## src/rtl/srd_byte_collector.sv

```systemverilog
// ============================================================================
// Module      : srd_byte_collector
// Description : Collects SDRD bits sampled on qualified bus reads into frames
//               and holds each completed frame behind a valid/ack handshake.
//               Optional trailing odd-parity bit enabled by SRD_PARITY_EN.
// Revision    : 1.0  initial release
// ============================================================================
`default_nettype none

module srd_byte_collector #(
  parameter int BITS      = 8,
  parameter int MSB_FIRST = 1,
  parameter int TIMEOUT   = 255
) (
  input  logic            clk,
  input  logic            rst,
  input  logic            bus_stb,
  input  logic            sser,
  input  logic            ba13,
  input  logic            ba12,
  input  logic            br_w,
  input  logic            sdrd,
  input  logic            sync_clr,
  output logic [BITS-1:0] byte_data,
  output logic            byte_valid,
  input  logic            byte_ack,
  output logic            overrun,
  output logic            parity_err,
  output logic            busy
);

`ifdef SRD_PARITY_EN
  localparam int c_PAR = 1;
`else
  localparam int c_PAR = 0;
`endif
  localparam int c_FL = BITS + c_PAR;
  localparam int c_CW = $clog2(c_FL + 1);
  localparam int c_IW = $clog2(TIMEOUT + 1);

  localparam logic [0:0] c_IDLE  = 1'b0;
  localparam logic [0:0] c_SHIFT = 1'b1;

  logic [0:0]      r_state;
  logic [0:0]      w_state_next;
  logic [c_FL-1:0] r_sr;
  logic [c_CW-1:0] r_cnt;
  logic [c_IW-1:0] r_idle;
  logic [BITS-1:0] r_data;
  logic            r_valid;
  logic            r_overrun;

  logic            w_qrd;
  logic            w_accept;
  logic            w_done;
  logic            w_tmo;
  logic [c_CW-1:0] w_pos;
  logic [c_CW-1:0] w_shamt;
  logic [c_CW-1:0] w_cnt_inc;
  logic [c_FL-1:0] w_frame;
  logic [BITS-1:0] w_data;

  assign w_qrd    = bus_stb & ~sser & ~ba13 & ba12 & br_w;
  assign w_accept = w_qrd & ~sync_clr;

  // Bits are placed by position into a cleared register, so the frame is
  // complete combinationally on the edge of the final qualified read.
  assign w_pos     = (r_state == c_IDLE) ? '0 : r_cnt;
  assign w_shamt   = (MSB_FIRST != 0) ? (c_CW'(c_FL - 1) - w_pos) : w_pos;
  assign w_frame   = r_sr | (c_FL'(sdrd) << w_shamt);
  assign w_cnt_inc = (r_state == c_IDLE) ? c_CW'(1) : (r_cnt + c_CW'(1));
  assign w_done    = w_accept & (w_cnt_inc == c_CW'(c_FL));
  assign w_tmo     = (r_state == c_SHIFT) & ~w_qrd & ~sync_clr &
                     (r_idle == c_IW'(TIMEOUT - 1));

  // With parity, the parity bit sits below the data (MSB-first) or above it.
  assign w_data = (MSB_FIRST != 0) ? w_frame[c_FL-1 -: BITS] : w_frame[BITS-1:0];

  // State register
  always_ff @(posedge clk) begin
    if (rst) begin
      r_state <= c_IDLE;
    end else begin
      r_state <= w_state_next;
    end
  end

  // Next-state logic
  always_comb begin
    w_state_next = r_state;
    case (r_state)
      c_IDLE: begin
        if (w_accept) begin
          w_state_next = w_done ? c_IDLE : c_SHIFT;
        end
      end
      c_SHIFT: begin
        if (sync_clr) begin
          w_state_next = c_IDLE;
        end else if (w_qrd) begin
          w_state_next = w_done ? c_IDLE : c_SHIFT;
        end else if (w_tmo) begin
          w_state_next = c_IDLE;
        end
      end
      default: w_state_next = c_IDLE;
    endcase
  end

  // Output logic
  always_comb begin
    busy = (r_state == c_SHIFT);
  end

  // Frame assembly: shift register, bit counter and idle counter
  always_ff @(posedge clk) begin
    if (rst) begin
      r_sr   <= '0;
      r_cnt  <= '0;
      r_idle <= '0;
    end else begin
      if (sync_clr || w_tmo || w_done) begin
        r_sr  <= '0;
        r_cnt <= '0;
      end else if (w_accept) begin
        r_sr  <= w_frame;
        r_cnt <= w_cnt_inc;
      end
      if ((w_state_next == c_SHIFT) && !w_qrd) begin
        r_idle <= r_idle + c_IW'(1);
      end else begin
        r_idle <= '0;
      end
    end
  end

  // Holding register and handshake; a completion coinciding with an ack wins
  always_ff @(posedge clk) begin
    if (rst) begin
      r_data    <= '0;
      r_valid   <= 1'b0;
      r_overrun <= 1'b0;
    end else begin
      if (w_done && (!r_valid || byte_ack)) begin
        r_data  <= w_data;
        r_valid <= 1'b1;
      end else begin
        if (w_done) begin
          r_overrun <= 1'b1;
        end
        if (byte_ack) begin
          r_valid <= 1'b0;
        end
      end
    end
  end

`ifdef SRD_PARITY_EN
  logic r_perr;

  // Odd parity over data and parity bit; an even count of ones is an error.
  always_ff @(posedge clk) begin
    if (rst) begin
      r_perr <= 1'b0;
    end else if (w_done && (!r_valid || byte_ack)) begin
      r_perr <= ~(^w_frame);
    end
  end

  assign parity_err = r_perr;
`else
  assign parity_err = 1'b0;
`endif

  assign byte_data  = r_data;
  assign byte_valid = r_valid;
  assign overrun    = r_overrun;

endmodule

`default_nettype wire

```

## config.mk

```make
export PLATFORM = asap7
export DESIGN_NAME = srd_byte_collector
export DESIGN_NICKNAME = d
export VERILOG_FILES = /design/src/rtl/srd_byte_collector.sv
export SDC_FILE = /design/constraint.sdc
export NUM_CORES = 1
export LEC_CHECK = 0
export BUFFER_PORTS_ARGS = -buffer_cell BUFx2_ASAP7_75t_R
export CAP_MARGIN = 20
export CORE_MARGIN = 1
export CORE_UTILIZATION = 23
export CORNER = TC
export CTS_BUF_LIST = BUFx4_ASAP7_75t_R BUFx8_ASAP7_75t_R
export DETAILED_ROUTE_END_ITERATION = 8
export PLACE_DENSITY = 0.5
export SETUP_SLACK_MARGIN = 50.0
export SLEW_MARGIN = 20
export SYNTH_ARGS = -nofsm -noshare
export SYNTH_HDL_FRONTEND = slang
export SYNTH_SLANG_ARGS = --single-unit
```

## constraint.sdc

```tcl
# times in ps, capacitances in fF
create_clock -name clk -period 620 [get_ports clk]
set_clock_uncertainty 15 [all_clocks]
set_input_delay 124 -clock clk [delete_from_list [all_inputs] [get_ports clk]]
set_output_delay 124 -clock clk [all_outputs]
set_load 2 [all_outputs]
```

## asap7_excerpts/config.mk

```make
# Some lines of asap7/config.mk
# The design's config.mk overrides what is set with ?=.
export DONT_USE_CELLS          = *x1p*_ASAP7* *xp*_ASAP7*
export DONT_USE_CELLS          += SDF* ICG*
export IO_PLACER_H             ?= M4
export IO_PLACER_V             ?= M5
export MIN_ROUTING_LAYER       ?= M2
export MIN_CLK_ROUTING_LAYER   ?= M4
export MAX_ROUTING_LAYER       ?= M7
```

## asap7_excerpts/tech.lef

```lef
# Some lines of asap7/lef/asap7_tech_1x_201209.lef
LAYER M1
  TYPE ROUTING ;
  DIRECTION VERTICAL ;
  PITCH 0.036 ;
  WIDTH 0.018 ;
END M1
LAYER M2
  TYPE ROUTING ;
  DIRECTION HORIZONTAL ;
  WIDTH 0.018 ;
  PITCH 0.045 0.036 ;
END M2
LAYER M3
  TYPE ROUTING ;
  DIRECTION VERTICAL ;
  PITCH 0.036 ;
  WIDTH 0.018 ;
END M3
LAYER M4
  TYPE ROUTING ;
  DIRECTION HORIZONTAL ;
  PITCH 0.048 ;
  WIDTH 0.024 ;
END M4
LAYER M5
  TYPE ROUTING ;
  DIRECTION VERTICAL ;
  PITCH 0.048 ;
  WIDTH 0.024 ;
END M5
LAYER M6
  TYPE ROUTING ;
  DIRECTION HORIZONTAL ;
  PITCH 0.064 ;
  WIDTH 0.032 ;
END M6
LAYER M7
  TYPE ROUTING ;
  DIRECTION VERTICAL ;
  PITCH 0.064 ;
  WIDTH 0.032 ;
  TYPE ROUTING ;
  DIRECTION VERTICAL ;
END M7
# Some lines of asap7/lef/asap7sc7p5t_28_R_1x_220121a.lef
SITE asap7sc7p5t
  CLASS CORE ;
  SIZE 0.054 BY 0.270 ;
END asap7sc7p5t
```

## asap7_excerpts/setRC.tcl

```tcl
# Some lines of asap7/setRC.tcl
# Resistance in kohm and capacitance in fF, per um of wire. Final timing uses extracted values instead.
set_layer_rc -layer M2 -resistance 4.62311E-02 -capacitance 1.84542E-01
set_layer_rc -layer M3 -resistance 3.63251E-02 -capacitance 1.53955E-01
set_layer_rc -layer M4 -resistance 2.03083E-02 -capacitance 1.89434E-01
set_layer_rc -layer M5 -resistance 1.93005E-02 -capacitance 1.71593E-01
set_layer_rc -layer M6 -resistance 1.18619E-02 -capacitance 1.76146E-01
set_layer_rc -layer M7 -resistance 1.25311E-02 -capacitance 1.47030E-01
set_wire_rc -signal -resistance 3.23151E-02 -capacitance 1.73323E-01
set_wire_rc -clock -resistance 5.13971E-02 -capacitance 1.44549E-01
```

## asap7_excerpts/cells.lib

```liberty
/* Parts of the Liberty data used for synthesis and timing (excerpt, values as in the source). It
   holds, for a selection of cell families, the type with the most total area after synthesis of the
   first run. Some cells of the worst setup path after synthesis of the first run are included. Some
   of that path's arcs have their delay table, in full. Of an arc's conditions, only those that set
   its delay on the path are kept. Further tables are examples, with their first few index points
   only. All files have the units and conditions of the first. Everything else is left out. */
/* asap7/lib/NLDM/asap7sc7p5t_AO_RVT_TT_nldm_211120.lib.gz */
library (asap7sc7p5t_AO_RVT_TT_nldm_211120) {
  delay_model : table_lookup;
  capacitive_load_unit (1,ff);
  leakage_power_unit : "1pW";
  time_unit : "1ps";
  voltage_unit : "1V";
  nom_temperature : 25;
  nom_voltage : 0.7;
  operating_conditions (PVT_0P7V_25C) {
    process : 1;
    temperature : 25;
    voltage : 0.7;
  }
  lu_table_template (delay_template_7x7_x1) {
    variable_1 : input_net_transition;
    variable_2 : total_output_net_capacitance;
  }
  power_lut_template (power_template_7x7_x1) {
    variable_1 : input_transition_time;
    variable_2 : total_output_net_capacitance;
  }
  cell (AOI221x1_ASAP7_75t_R) {
    area : 0.20412;
    leakage_power () {
      value : 109.734;
    }
    pin (Y) {
      direction : output;
      function : "(!A1 * !B1 * !C) + (!A1 * !B2 * !C) + (!A2 * !B1 * !C) + (!A2 * !B2 * !C)";
      timing () {
        related_pin : "A1";
        timing_sense : negative_unate;
        timing_type : combinational;
        when : "(A2 * B1 * !B2 * !C)";
        cell_rise (delay_template_7x7_x1) {
          index_1 ("5, 10, 20, 40, 80, 160, 320");
          index_2 ("0.72, 1.44, 2.88, 5.76, 11.52, 23.04, 46.08");
          values ( \
            "14.1449, 18.387, 26.7674, 43.4328, 76.695, 143.219, 276.145", \
            "15.4462, 19.7235, 28.1383, 44.8202, 78.0992, 144.591, 277.564", \
            "17.6477, 21.9472, 30.4118, 47.1301, 80.4486, 146.96, 279.935", \
            "20.7234, 25.571, 34.4908, 51.2694, 84.5771, 151.108, 284.093", \
            "24.8477, 30.5189, 40.6869, 58.8231, 92.3665, 158.79, 292.094", \
            "29.6458, 37.0015, 49.2271, 70.5569, 107.536, 174.121, 307.624", \
            "34.4134, 44.3037, 60.4855, 86.7618, 129.33, 204.604, 339.541" \
          );
        }
      }
      internal_power () {
        related_pin : "C";
        when : "(!A1 * !A2 * !B1 * !B2)";
        rise_power (power_template_7x7_x1) {
          index_1 ("5, 10, 20");
          index_2 ("0.72, 1.44, 2.88");
          values ( \
            "0.208622, 0.211738, 0.212668", \
            "0.204105, 0.205653, 0.20675", \
            "0.200586, 0.202993, 0.206122" \
          );
        }
      }
    }
    pin (A1) {
      direction : input;
      capacitance : 0.882277;
      rise_capacitance : 0.86557;
      fall_capacitance : 0.882277;
    }
    pin (A2) {
      direction : input;
      capacitance : 0.835462;
      rise_capacitance : 0.826787;
      fall_capacitance : 0.835462;
    }
    pin (B1) {
      direction : input;
      capacitance : 0.88196;
      rise_capacitance : 0.869518;
      fall_capacitance : 0.88196;
    }
    pin (B2) {
      direction : input;
      capacitance : 0.841105;
      rise_capacitance : 0.8349;
      fall_capacitance : 0.841105;
    }
    pin (C) {
      direction : input;
      capacitance : 0.869254;
      rise_capacitance : 0.869254;
      fall_capacitance : 0.868518;
    }
  }
}
/* asap7/lib/NLDM/asap7sc7p5t_INVBUF_RVT_TT_nldm_220122.lib.gz */
library (asap7sc7p5t_INVBUF_RVT_TT_nldm_211120) {
  lu_table_template (delay_template_7x7_x1) {
    variable_1 : input_net_transition;
    variable_2 : total_output_net_capacitance;
  }
  cell (BUFx2_ASAP7_75t_R) {
    area : 0.0729;
    pin (Y) {
      direction : output;
      function : "A";
      timing () {
        related_pin : "A";
        timing_sense : positive_unate;
        timing_type : combinational;
        cell_fall (delay_template_7x7_x1) {
          index_1 ("5, 10, 20, 40, 80, 160, 320");
          index_2 ("1.44, 2.88, 5.76, 11.52, 23.04, 46.08, 92.16");
          values ( \
            "18.469, 21.5177, 26.7805, 36.4587, 55.2937, 92.8053, 167.651", \
            "20.1543, 23.2247, 28.4881, 38.1668, 57.0363, 94.5265, 169.396", \
            "23.8343, 26.8191, 32.0155, 41.7962, 60.6564, 98.2173, 173.081", \
            "30.2713, 33.4216, 38.7057, 48.4234, 67.1997, 104.667, 179.54", \
            "39.1506, 42.5447, 48.1008, 57.9234, 76.8625, 114.324, 189.127", \
            "51.4428, 55.2048, 61.1634, 71.2342, 90.1515, 127.804, 202.553", \
            "67.8243, 72.1925, 78.8022, 89.4095, 108.375, 145.638, 220.33" \
          );
        }
      }
    }
    pin (A) {
      direction : input;
      capacitance : 0.534279;
      rise_capacitance : 0.534279;
      fall_capacitance : 0.53423;
    }
  }
  cell (INVx1_ASAP7_75t_R) {
    area : 0.04374;
    leakage_power () {
      value : 51.1588;
    }
    pin (Y) {
      direction : output;
      function : "!A";
    }
    pin (A) {
      direction : input;
      capacitance : 0.619928;
      rise_capacitance : 0.619928;
      fall_capacitance : 0.619647;
    }
  }
}
/* asap7/lib/NLDM/asap7sc7p5t_SEQ_RVT_TT_nldm_220123.lib */
library (asap7sc7p5t_SEQ_RVT_TT_nldm_220123) {
  power_lut_template (passive_power_template_7x1) {
    variable_1 : input_transition_time;
  }
  cell (DFFHQNx1_ASAP7_75t_R) {
    area : 0.2916;
    leakage_power () {
      value : 229.737;
    }
    pin (QN) {
      direction : output;
      function : "IQN";
    }
    pin (CLK) {
      direction : input;
      capacitance : 0.474736;
      rise_capacitance : 0.474467;
      fall_capacitance : 0.474736;
      internal_power () {
        when : "(!D * !QN)";
        fall_power (passive_power_template_7x1) {
          index_1 ("5, 10, 20");
          values ( \
            "0.573837, 0.570405, 0.564506" \
          );
        }
      }
    }
    pin (D) {
      direction : input;
      capacitance : 0.558822;
      rise_capacitance : 0.558822;
      fall_capacitance : 0.555706;
    }
    ff (IQN,IQNN) {
      clocked_on : "CLK";
      next_state : "!D";
    }
  }
}
/* asap7/lib/NLDM/asap7sc7p5t_SIMPLE_RVT_TT_nldm_211120.lib.gz */
library (asap7sc7p5t_SIMPLE_RVT_TT_nldm_211120) {
  lu_table_template (delay_template_7x7_x1) {
    variable_1 : input_net_transition;
    variable_2 : total_output_net_capacitance;
  }
  cell (OR4x1_ASAP7_75t_R) {
    area : 0.10206;
    leakage_power () {
      value : 88.8269;
    }
    pin (Y) {
      direction : output;
      function : "(A) + (B) + (C) + (D)";
    }
    pin (A) {
      direction : input;
      capacitance : 0.596175;
      rise_capacitance : 0.596175;
      fall_capacitance : 0.592498;
    }
    pin (B) {
      direction : input;
      capacitance : 0.551855;
      rise_capacitance : 0.541074;
      fall_capacitance : 0.551855;
    }
    pin (C) {
      direction : input;
      capacitance : 0.547777;
      rise_capacitance : 0.537029;
      fall_capacitance : 0.547777;
    }
    pin (D) {
      direction : input;
      capacitance : 0.567232;
      rise_capacitance : 0.554792;
      fall_capacitance : 0.567232;
    }
  }
  cell (OR5x2_ASAP7_75t_R) {
    area : 0.13122;
    pin (Y) {
      direction : output;
      function : "(A) + (B) + (C) + (D) + (E)";
      timing () {
        related_pin : "E";
        timing_sense : positive_unate;
        timing_type : combinational;
        cell_fall (delay_template_7x7_x1) {
          index_1 ("5, 10, 20, 40, 80, 160, 320");
          index_2 ("1.44, 2.88, 5.76, 11.52, 23.04, 46.08, 92.16");
          values ( \
            "55.6805, 60.882, 69.0275, 81.9655, 103.693, 142.858, 218.308", \
            "56.8366, 62.0342, 70.1754, 83.1022, 104.841, 144.012, 219.447", \
            "58.7407, 63.9458, 72.0557, 85.0087, 106.735, 145.939, 221.355", \
            "61.9192, 67.1286, 75.253, 88.2069, 109.944, 149.107, 224.55", \
            "67.1912, 72.4051, 80.6122, 93.593, 115.354, 154.49, 229.926", \
            "74.2001, 79.6261, 88.065, 101.319, 123.289, 162.681, 238.148", \
            "84.1473, 89.8638, 98.6548, 112.411, 134.894, 174.714, 250.514" \
          );
        }
      }
    }
    pin (A) {
      direction : input;
      capacitance : 0.517105;
      rise_capacitance : 0.517105;
      fall_capacitance : 0.514961;
    }
    pin (B) {
      direction : input;
      capacitance : 0.469478;
      rise_capacitance : 0.457891;
      fall_capacitance : 0.469478;
    }
    pin (C) {
      direction : input;
      capacitance : 0.467634;
      rise_capacitance : 0.455843;
      fall_capacitance : 0.467634;
    }
    pin (D) {
      direction : input;
      capacitance : 0.469152;
      rise_capacitance : 0.456559;
      fall_capacitance : 0.469152;
    }
    pin (E) {
      direction : input;
      capacitance : 0.506193;
      rise_capacitance : 0.492703;
      fall_capacitance : 0.506193;
    }
  }
}
```

---- Use of the excerpt's cells after synthesis of the first run ----
instances and area
  cell type         number  total area (sq um)
  DFFHQNx1          31      9.040
  AOI221x1          11      2.245
  OR4x1             13      1.327
  INVx1             26      1.137
  BUFx2             11      0.802
  OR5x2             1       0.131
  other types (24)  85      10.250
  all cells         178     24.932

---- Cell delays on the worst setup path before layout of the first run ----
Ideal clock, no wire load.
start of the path
  path kind ............................... input-to-reg
  input arrival ........................... 124.0 ps
arc by arc
  cell type  timing arc  edge in and out  input transition (ps)  load capacitance (fF)  cell delay (ps)  output arrival (ps)
  INVx1      A to Y      rise to fall     0.0                    0.51                   3.6              127.6
  OR5x2      E to Y      fall to fall     4.4                    3.73                   63.1             190.8
  OR3x1      B to Y      fall to fall     28.7                   3.18                   43.6             234.3
  BUFx2      A to Y      fall to fall     28.2                   8.70                   39.7             274.0
  AOI221x1   A1 to Y     fall to rise     33.5                   0.56                   18.7             292.7
at the end point
  data arrival time ....................... 292.7 ps
  required time ........................... 584.2 ps
  slack ................................... 291.5 ps

==> results of run 1 <==
-- kinds of logic (layout without fill, tap and decap cells) --
group                     count (synthesis)  count (layout)  synth area share [%]
and+or+nand+nor                          61              61                  24.5
AOI/OAI and AO/OA                        42              42                  28.2
buffers and inverters                    41              55                  9.53
DFF                                      31              31                  36.3
xor gates and xnor gates                  2               2                  1.29
other                                     1               1                 0.175
-- how the worst min path moves through the flow --
stage | cells after the start | to
2_1_floorplan | 1 | overrun$_SDFFE_PP0P_
4_1_cts | 1 | overrun$_SDFFE_PP0P_
3_5_place_dp | 1 | overrun$_SDFFE_PP0P_
5_1_grt | 1 | overrun$_SDFFE_PP0P_
6_report | 1 | overrun$_SDFFE_PP0P_
3_3_place_gp | 1 | overrun$_SDFFE_PP0P_
-- placed cells by master (no fill, tap or decap), drive strengths merged, types with 2 or more instances in the layout --
cell,netlist,final
AND2,3,3
AND5,4,4
NOR2,3,3
OR5,9,9
AOI21,2,2
OA31,3,3
OR3,7,7
OAI21,3,3
OR2,6,6
AOI211,5,5
AND4,2,2
OA21,4,4
OA211,6,6
XOR2,2,2
AO31,6,6
AO21,2,2
OR4,13,13
BUF,14,26
INV,27,29
AND3,6,6
AOI221,11,11
DFFHQN,31,31
NAND2,7,7
-- power groups by stage --
stage	Clock (mW)	Combinational [mW]	Sequential, mW
finish	0.0422	0.00523	0.0590
CTS	0.0428	0.00528	0.0590
global placement	0	0.00523	0.0615
floorplan	0	0.00427	0.0614
global route	0.0448	0.00555	0.0590
detailed placement	0	0.00527	0.0615
-- worst max-delay path, stage by stage, from the launching register on --
cell and delay (ps):
DFFHQNx1 97, INVx2 42, BUFx2 35
-- stage by stage --
step / cell area (sq um) / utilization (%) / setup WS [ps] / cells
after CTS: 28.2 / 26.5 / 253 / 268
after floorplan: 24.9 / - / 292 / 178
after global placement: 27.4 / 25.8 / 218 / 260
after global routing: 28.2 / 26.5 / 244 / 268
final: 28.2 / 26.5 / 251 / 268
after detailed placement: 27.4 / 25.8 / 215 / 260
-- registers in the layout (all words and copies together) (netlist names) --
register,flops
byte_data,8
r_cnt,4
r_sr,8
busy,1
byte_valid,1
overrun,1
r_idle,8
-- layer usage --
metal  vias up  GRT usage [%]
M1         683              -
M2         890           10.3
M3          71           6.63
M4           9           1.61
M5           0           1.31
M6           0              0
M7           -              0
-- area by class of cell --
class                           count  area [sq um]  area share (%)
Tie cell                            1        0.0437           0.155
Sequential cell                    31          9.04            32.0
Inverter                           27          1.20            4.23
Multi-Input combinational cell    105          13.5            47.7
Tap cell                           76          2.22            7.85
Timing Repair Buffer               20          1.46            5.16
Clock buffer                        6         0.685            2.43
Clock inverter                      2         0.131           0.465
-- cells in the mapped netlist --
cell type | n | area (sq um)
DFFHQNx1 | 31 | 9.04
INVx1 | 26 | 1.14
OR4x1 | 13 | 1.33
AOI221x1 | 11 | 2.25
BUFx2 | 11 | 0.802
OR5x1 | 8 | 0.933
NAND2x1 | 7 | 0.612
OR3x1 | 7 | 0.612
AND3x1 | 6 | 0.525
AO31x2 | 6 | 1.40
OA211x2 | 6 | 0.700
AOI211x1 | 5 | 0.875
OR2x2 | 5 | 0.437
AND5x1 | 4 | 0.467
OA21x2 | 4 | 0.408
AND2x2 | 3 | 0.262
NOR2x1 | 3 | 0.262
OA31x2 | 3 | 0.656
OAI21x1 | 3 | 0.350
AND4x1 | 2 | 0.204
AO21x1 | 2 | 0.175
AOI21x1 | 2 | 0.233
BUFx6f | 2 | 0.292
XOR2x2 | 2 | 0.321
BUFx3 | 1 | 0.0875
INVx2 | 1 | 0.0583
NAND3x1 | 1 | 0.160
OR2x6 | 1 | 0.175
OR5x2 | 1 | 0.131
TIELOx1 | 1 | 0.0437
==> results.txt, run 1 <==
Period utilization - 59.5%
RSZ-0062 raised after global routing - false
Comb pwr share - 4.9%
Reg-to-Reg Start - r_cnt[0]$_SDFFE_PP0P_
Worst setup path class - reg2out
Relative slew slack - 55.2%
Worst hold path startpoint - overrun$_SDFFE_PP0P_
Total track usage - 4.02%
Syn Inst Count - 178
Number of global-route vias before repair - 1543
Maximum VDD drop - 0.00115 V
Hold Slack - 39.7 ps
Setup bufs post-CTS - 0
CTS H-tree depth - 2
Worst-path clk slew - 20 ps
Power Internal - 0.0811 mW
FF-to-FF path depth - 4
Final WL - 486 um
Worst setup path start - busy$_SDFF_PP0_
Routed length on M2 - 227 um
Number of CTS-inserted buffers - 5
TritonCTS clock tree - built
FP Rows - 38
Final hold violations - 0
Die W - 12.4 um
Ant. Diodes - 0
Pin count of the biggest net entering global routing - 25
Leak - 22.2 nW
Min Tclk post-route - 369 ps
Drt via density - 6.17
Drt first pass iters - 3
Nets@finish - 201
DR WL M4 - 44 um
Die extent in y - 12.4 um
WP data required - 481 ps
Warnings, synthesis - 1
Fmax - 2710 MHz
# port buffers - 20
Maxcap violations - 0
Setup tns final - 0 ps
Crit path DAT - 230 ps
FF-to-FF End - byte_data[5]$_SDFFE_PP0P_
Critical path endpoint category - output pin
First-pass GRT wire length - 786 um
Status - finished clean
Routed Antenna Nets - 0
Reg-to-reg slack, setup - 304 ps
M3 WL post-DR - 201 um
Synthesized flop and latch total - 31
HP Class - reg2reg
CTS root buffer - BUFx4
Clock share of power - 39.6%
I/O pin count - 22
CTS max path bufs - 2
Switch share - 23.8%
Routability congestion estimate - 0.510
1st-iter DRT viols - 36
Post-synthesis sequential area ratio - 36.3%
Top Metal Used - M5
Least-Margin Pin Slew - 143 ps
Avg Inst Size Synth - 0.140 sq um
Filler cells - 493
Final slew viol count - 0
Worst setup path endpoint - busy
Max FO, Critical Path - 13
Worst skew pair latency - 55 ps
P&R area growth vs syn - 13.3%
DRC Markers - 0
CTS Sinks - 31
Starting density of the core - 23.4%
Psw - 0.0253 mW
Netlist cell types - 30
Final Total Pwr - 0.106 mW
Mapped Area - 24.9 sq um
Vias after detailed routing - 1653
Setup violators final - 0
Die Footprint - 154 sq um
Core area - 106 sq um
CTS Hold Bufs - 0
WL/cell - 1.81 um
PostCTS Resize Cnt - 0
Detailed Place HPWL - 339 um
Critical path launch point type - flop
Syn Nets - 188
Fraction of layout cells with a size suffix above 1 - 31.3%
Reg power frac - 55.5%
Pwr Density - 3770 mW/mm^2
Total grt overflow - 0
Note: power is estimated with default switching activity, not from simulation.
==> run 2: changes to the inputs <==
- PLACE_DENSITY: 0.5 -> 0.52
- clock period: 620 -> 330 ps (I/O delays scaled with it)
==> run 2 against run 1 <==
  * Non-clock buffer count increased by 12
  * Power up 89%
  * Register-to-register slack worse by 250 ps
  * Core utilization grew 1.0 points
  * Cell area rose by 3.9%
  * Critical path depth is 2 higher
  * Sequential power increased by 88%
  * Sequential cell count stayed put
  * Wire length is 1.0% higher
  * Clock power increased by 88%
  * Setup slack worse by 190 ps
  * Clock-buffer cell count unchanged
  * Largest cell class unchanged
==> results.txt, run 2 (same netlist as run 1, synthesis figures left out) <==
Maximum VDD drop - 0.00245 V (was 0.00115 V)
M3 WL post-DR - 212 um (was 201 um)
Least-Margin Pin Slew - 71.0 ps (was 143 ps)
Die W - 12.4 um (unchanged)
Max FO, Critical Path - 7 (was 13)
Post-layout util - 27.6% (was 26.5%)
Crit path DAT - 310 ps (was 230 ps)
TritonCTS clock tree - built (unchanged)
Pwr Density - 6870 mW/mm^2 (was 3770 mW/mm^2)
Area occupied by multi-input gates - 13.5 sq um (about the same)
Number of global-route vias before repair - 1619 (was 1543)
Filler cells - 494 (was 493)
Worst-path clk slew - 22 ps (was 20 ps)
Setup slack after layout - 56.9 ps (was 251 ps)
Drt first pass iters - 3 (unchanged)
Non-filler instance count after layout - 280 (was 268)
1st-iter DRT viols - 21 (was 36)
CTS Hold Bufs - 0 (unchanged)
Routed Antenna Nets - 0 (unchanged)
Reg power frac - 55.0% (was 55.5%)
FP Rows - 38 (unchanged)
RSZ-0062 raised after global routing - true (was false)
Pin count of the biggest net entering global routing - 22 (was 25)
Vias after detailed routing - 1757 (was 1653)
Most frequent cells in the layout - 30 x DFFHQNx1, 26 x INVx1, 20 x BUFx2 (was 31 x DFFHQNx1, 26 x INVx1, 20 x BUFx2)
First-pass GRT wire length - 792 um (was 786 um)
Fmax - 3660 MHz
Final hold violations - 0 (unchanged)
Starting density of the core - 23.4% (unchanged)
CTS root buffer - BUFx4 (unchanged)
FF/Latch Area - 9.05 sq um (was 9.04 sq um)
Drt via density - 6.28 (was 6.17)
Detailed Place HPWL - 347 um (was 339 um)
HP Class - in2reg (was reg2reg)
Worst setup path class - reg2reg (was reg2out)
Clock share of power - 39.4% (was 39.6%)
Fraction of layout cells with a size suffix above 1 - 36.8% (was 31.3%)
Core area - 106 sq um (unchanged)
Commonest non-fill, non-tap cell in the layout - DFFHQNx1 (unchanged)
Leak - 24.4 nW (was 22.2 nW)
CTS Sinks - 31 (unchanged)
I/O pin count - 22 (unchanged)
Routed length on M2 - 220 um (was 227 um)
Final slew viol count - 0 (unchanged)
Ant. Diodes - 0 (unchanged)
Routability congestion estimate - 0.541 (was 0.510)
Setup tns final - 0 ps (unchanged)
CTS H-tree depth - 2 (unchanged)
DR WL M4 - 44 um (unchanged)
Setup violators final - 0 (unchanged)
Min Tclk post-route - 273 ps
Total grt overflow - 0 (unchanged)
Status - finished clean (unchanged)
Nets@finish - 213 (was 201)
WL/cell - 1.75 um (was 1.81 um)
# port buffers - 20 (unchanged)
Period utilization - 82.8%
Switch share - 23.9% (was 23.8%)
Die Footprint - 154 sq um (unchanged)
Post-place setup slack - 29.2 ps (was 215 ps)
Comb pwr share - 5.6% (was 4.9%)
Die extent in y - 12.4 um (unchanged)
Psw - 0.0481 mW (was 0.0253 mW)
P&R area growth vs syn - 17.7% (was 13.3%)
Critical path endpoint category - flop (was output pin)
DRC Markers - 0 (unchanged)
Critical path launch point type - flop (unchanged)
Final WL - 491 um (was 486 um)
Maxcap violations - 0 (unchanged)
Total track usage - 4.03% (was 4.02%)
Dpl cells - 269 (was 260)
Relative slew slack - 77.8% (was 55.2%)
Worst skew pair latency - 55 ps (about the same)
Power Internal - 0.153 mW (was 0.0811 mW)
WP data required - 367 ps (was 481 ps)
Number of CTS-inserted buffers - 5 (unchanged)
CTS max path bufs - 2 (unchanged)
run 2: power by group through the flow:
stage          clock (mW)  sequential [mW]  combinational [mW]
2_1_floorplan           0            0.115             0.00801
3_3_place_gp            0            0.115              0.0114
3_5_place_dp            0            0.115              0.0114
4_1_cts            0.0811            0.111              0.0115
5_1_grt            0.0847            0.111              0.0120
6_report           0.0795            0.111              0.0113
run 2: final cells by class:
class	instances	share of cell area, %
Tie cell	1	0.149
Clock buffer	6	2.33
Clock inverter	2	0.447
Multi-Input combinational cell	105	46.0
Inverter	27	4.12
Timing Repair Buffer	32	8.54
Tap cell	76	7.55
Sequential cell	31	30.8
run 2: timing repair:
| item | CTS | global route |
|---|---|---|
| hold endpoints to repair | 0 | 0 |
| pin swaps | 0 | 0 |
| setup buffers | 0 | 3 |
| setup endpoints to repair | 15 | 17 |
| gates resized for setup | 2 | 2 |
run 2: final timing paths:
path	startpoint	to	slack [ps]	cells past startpoint
hold / removal	byte_ack	byte_valid$_SDFFE_PP0P_	31	3
hold reg to reg	overrun$_SDFFE_PP0P_	overrun$_SDFFE_PP0P_	39	1
setup / recovery	r_cnt[0]$_SDFFE_PP0P_	byte_data[5]$_SDFFE_PP0P_	57	4
setup reg to reg	r_cnt[0]$_SDFFE_PP0P_	byte_data[5]$_SDFFE_PP0P_	57	4
run 2: per-stage QoR:
stage,total power [mW],hold WS (ps),area [sq um]
detailed placement,0.127,39.7,28.2
global route,0.207,30.1,29.3
finish,0.202,30.7,29.3
CTS,0.203,29.1,29.1
global placement,0.127,39.3,28.2
floorplan,0.123,37.0,24.9
run 2: metal layers:
metal	part of all wire (%)	GRT usage, %
M4	9.0	1.26
M3	43	7.02
M6	0	0
M5	2.6	1.36
M2	45	10.2
M7	0	0
run 2: worst max-delay path, cell delays in order, from the launching register on:
cell and delay, ps:
DFFHQNx1 58, OR2x6 34, OR5x1 72, OR5x1 52, OA211x2 36
==> run 3: changes to the inputs <==
- clock period: 330 -> 225 ps (I/O delays scaled with it)
==> run 3 against run 2 <==
  * The run now ends with setup timing unresolved
  * Clock-buffer cell count is the same
  * Combinational power grew 83%
  * Critical path depth unchanged
  * Power increased by 49%
  * Core utilization rose by 4.8 points
  * Largest power group unchanged
==> results.txt, run 3 (same netlist as run 1, synthesis figures left out) <==
Status - finished with violations (was finished clean)
Failing checks - setup timing
Maximum VDD drop - 0.00251 V (was 0.00245 V)
Pin count of the biggest net entering global routing - 22 (unchanged)
Comb pwr share - 6.9% (was 5.6%)
Routed Antenna Nets - 0 (unchanged)
Routability congestion estimate - 0.554 (was 0.541)
Final slew viol count - 0 (unchanged)
Switch share - 23.9% (about the same)
Nets@finish - 260 (was 213)
Die W - 12.4 um (unchanged)
Worst skew pair latency - 54 ps (was 55 ps)
Number of CTS-inserted buffers - 5 (unchanged)
1st-iter DRT viols - 69 (was 21)
Non-filler instance count after layout - 327 (was 280)
Final hold violations - 0 (unchanged)
First-pass GRT wire length - 870 um (was 792 um)
Pwr Density - 8700 mW/mm^2 (was 6870 mW/mm^2)
Worst path slowest cell - OR5x1 (unchanged)
Most frequent cells in the layout - 61 x BUFx3, 31 x DFFHQNx1, 23 x INVx1 (was 30 x DFFHQNx1, 26 x INVx1, 20 x BUFx2)
Vias after detailed routing - 1949 (was 1757)
DRC Markers - 0 (unchanged)
Dpl cells - 301 (was 269)
Reg power frac - 54.2% (was 55.0%)
Setup slack after layout - -29.0 ps (was 56.9 ps)
CTS root buffer - BUFx4 (unchanged)
Least-Margin Pin Slew - 67.1 ps (was 71.0 ps)
Setup violators final - 31 (was 0)
Ant. Diodes - 0 (unchanged)
Critical path endpoint category - flop (unchanged)
Worst setup path class - reg2reg (unchanged)
Critical path launch point type - flop (unchanged)
Setup tns final - -631 ps (was 0 ps)
Commonest non-fill, non-tap cell in the layout - BUFx3 (was DFFHQNx1)
Post-place setup slack - -54.2 ps (was 29.2 ps)
Drt via density - 5.96 (was 6.28)
P&R area growth vs syn - 38.1% (was 17.7%)
Min Tclk post-route - 254 ps (was 273 ps)
I/O pin count - 22 (unchanged)
CP peak stage delay - 60 ps (was 72 ps)
Detailed Place HPWL - 390 um (was 347 um)
Most common cell on crit path - OR5x1 (unchanged)
Worst-path clk slew - 21 ps (was 22 ps)
Core area - 106 sq um (unchanged)
Max FO, Critical Path - 5 (was 7)
Clock share of power - 38.9% (was 39.4%)
Crit path DAT - 290 ps (was 310 ps)
Total track usage - 4.37% (was 4.03%)
Fraction of layout cells with a size suffix above 1 - 50.2% (was 36.8%)
CTS Sinks - 31 (unchanged)
Critical Path, Cell by Cell - OR2x6 > OR5x1 > OR5x1 > OA211x2 (unchanged)
Area occupied by multi-input gates - 13.7 sq um (was 13.5 sq um)
Maxcap violations - 0 (unchanged)
Period utilization - 113% (was 82.8%)
CTS max path bufs - 2 (unchanged)
FP Rows - 38 (unchanged)
Leak - 36.2 nW (was 24.4 nW)
CTS H-tree depth - 2 (unchanged)
FF/Latch Area - 9.04 sq um (was 9.05 sq um)
Filler cells - 476 (was 494)
WP data required - 261 ps (was 367 ps)
# port buffers - 20 (unchanged)
Total grt overflow - 0 (unchanged)
Die extent in y - 12.4 um (unchanged)
Final WL - 535 um (was 491 um)
Starting density of the core - 23.4% (unchanged)
WL/cell - 1.64 um (was 1.75 um)
Die Footprint - 154 sq um (unchanged)
Power Internal - 0.228 mW (was 0.153 mW)
Relative slew slack - 79.0% (was 77.8%)
HP Class - in2reg (unchanged)
TritonCTS clock tree - built (unchanged)
Number of global-route vias before repair - 1769 (was 1619)
Fmax - 3940 MHz (was 3660 MHz)
Drt first pass iters - 3 (unchanged)
CTS Hold Bufs - 0 (unchanged)
RSZ-0062 raised after global routing - true (unchanged)
Psw - 0.0716 mW (was 0.0481 mW)
## run 3: cell types whose count changed in the layout (fill, tap and decap cells not counted), sizes merged
cell  change
BUF      +47
## run 3: power by group through the flow
stage	Clock (mW)	Combinational, mW	Sequential (mW)
floorplan	0	0.0125	0.169
global placement	0	0.0201	0.169
detailed placement	0	0.0203	0.169
CTS	0.119	0.0206	0.162
global route	0.124	0.0218	0.162
finish	0.117	0.0207	0.162
## run 3: metal layers
| layer | vias up | GRT usage (%) | wire [um] |
|---|---|---|---|
| M7 | - | 0 | 0 |
| M6 | 0 | 0 | 0 |
| M5 | 0 | 1.12 | 8 |
| M4 | 7 | 1.47 | 43 |
| M3 | 89 | 7.48 | 235 |
| M2 | 1052 | 11.4 | 247 |
| M1 | 801 | - | - |
## run 3: final cells by class
cell class / instances / share of cell area, %
inverters: 27 / 3.73
clock buffers: 6 / 1.99
tie cells: 1 / 0.127
multi-input cells: 105 / 39.9
flip-flops and latches: 31 / 26.2
well taps: 76 / 6.44
repair buffers: 79 / 21.2
clock inverters: 2 / 0.381
## run 3: through the flow
step / hold slack [ps] / power, mW / util [%] / area (sq um)
after floorplan: 37.0 / 0.182 / - / 25.2
after global placement: 39.1 / 0.189 / 29.6 / 31.4
after detailed placement: 39.4 / 0.190 / 29.6 / 31.4
after CTS: 10.0 / 0.302 / 31.7 / 33.7
after global routing: 10.8 / 0.308 / 32.4 / 34.4
final: 11.5 / 0.300 / 32.4 / 34.4
## run 3: timing repair
item / CTS / global route
cloned: 0 / 0
pin swaps: 2 / 1
resized for setup: 19 / 1
setup buffers: 10 / 8
setup endpoints to repair: 42 / 42
## run 3: final timing paths
check | startpoint | end | slack (ps) | cells after the start
hold / removal | byte_ack | byte_valid$_SDFFE_PP0P_ | 11 | 3
hold reg to reg | r_sr[1]$_SDFFE_PP0P_ | r_sr[1]$_SDFFE_PP0P_ | 44 | 1
setup / recovery | r_cnt[1]$_SDFFE_PP0P_ | byte_data[5]$_SDFFE_PP0P_ | -29 | 4
setup reg to reg | r_cnt[1]$_SDFFE_PP0P_ | byte_data[5]$_SDFFE_PP0P_ | -29 | 4
## run 3: worst max-delay path, delay by kind of cell, from the launching register on
family          cells  cell delay [ps]
simple gates        3              137
flops               1               59
compound gates      1               39
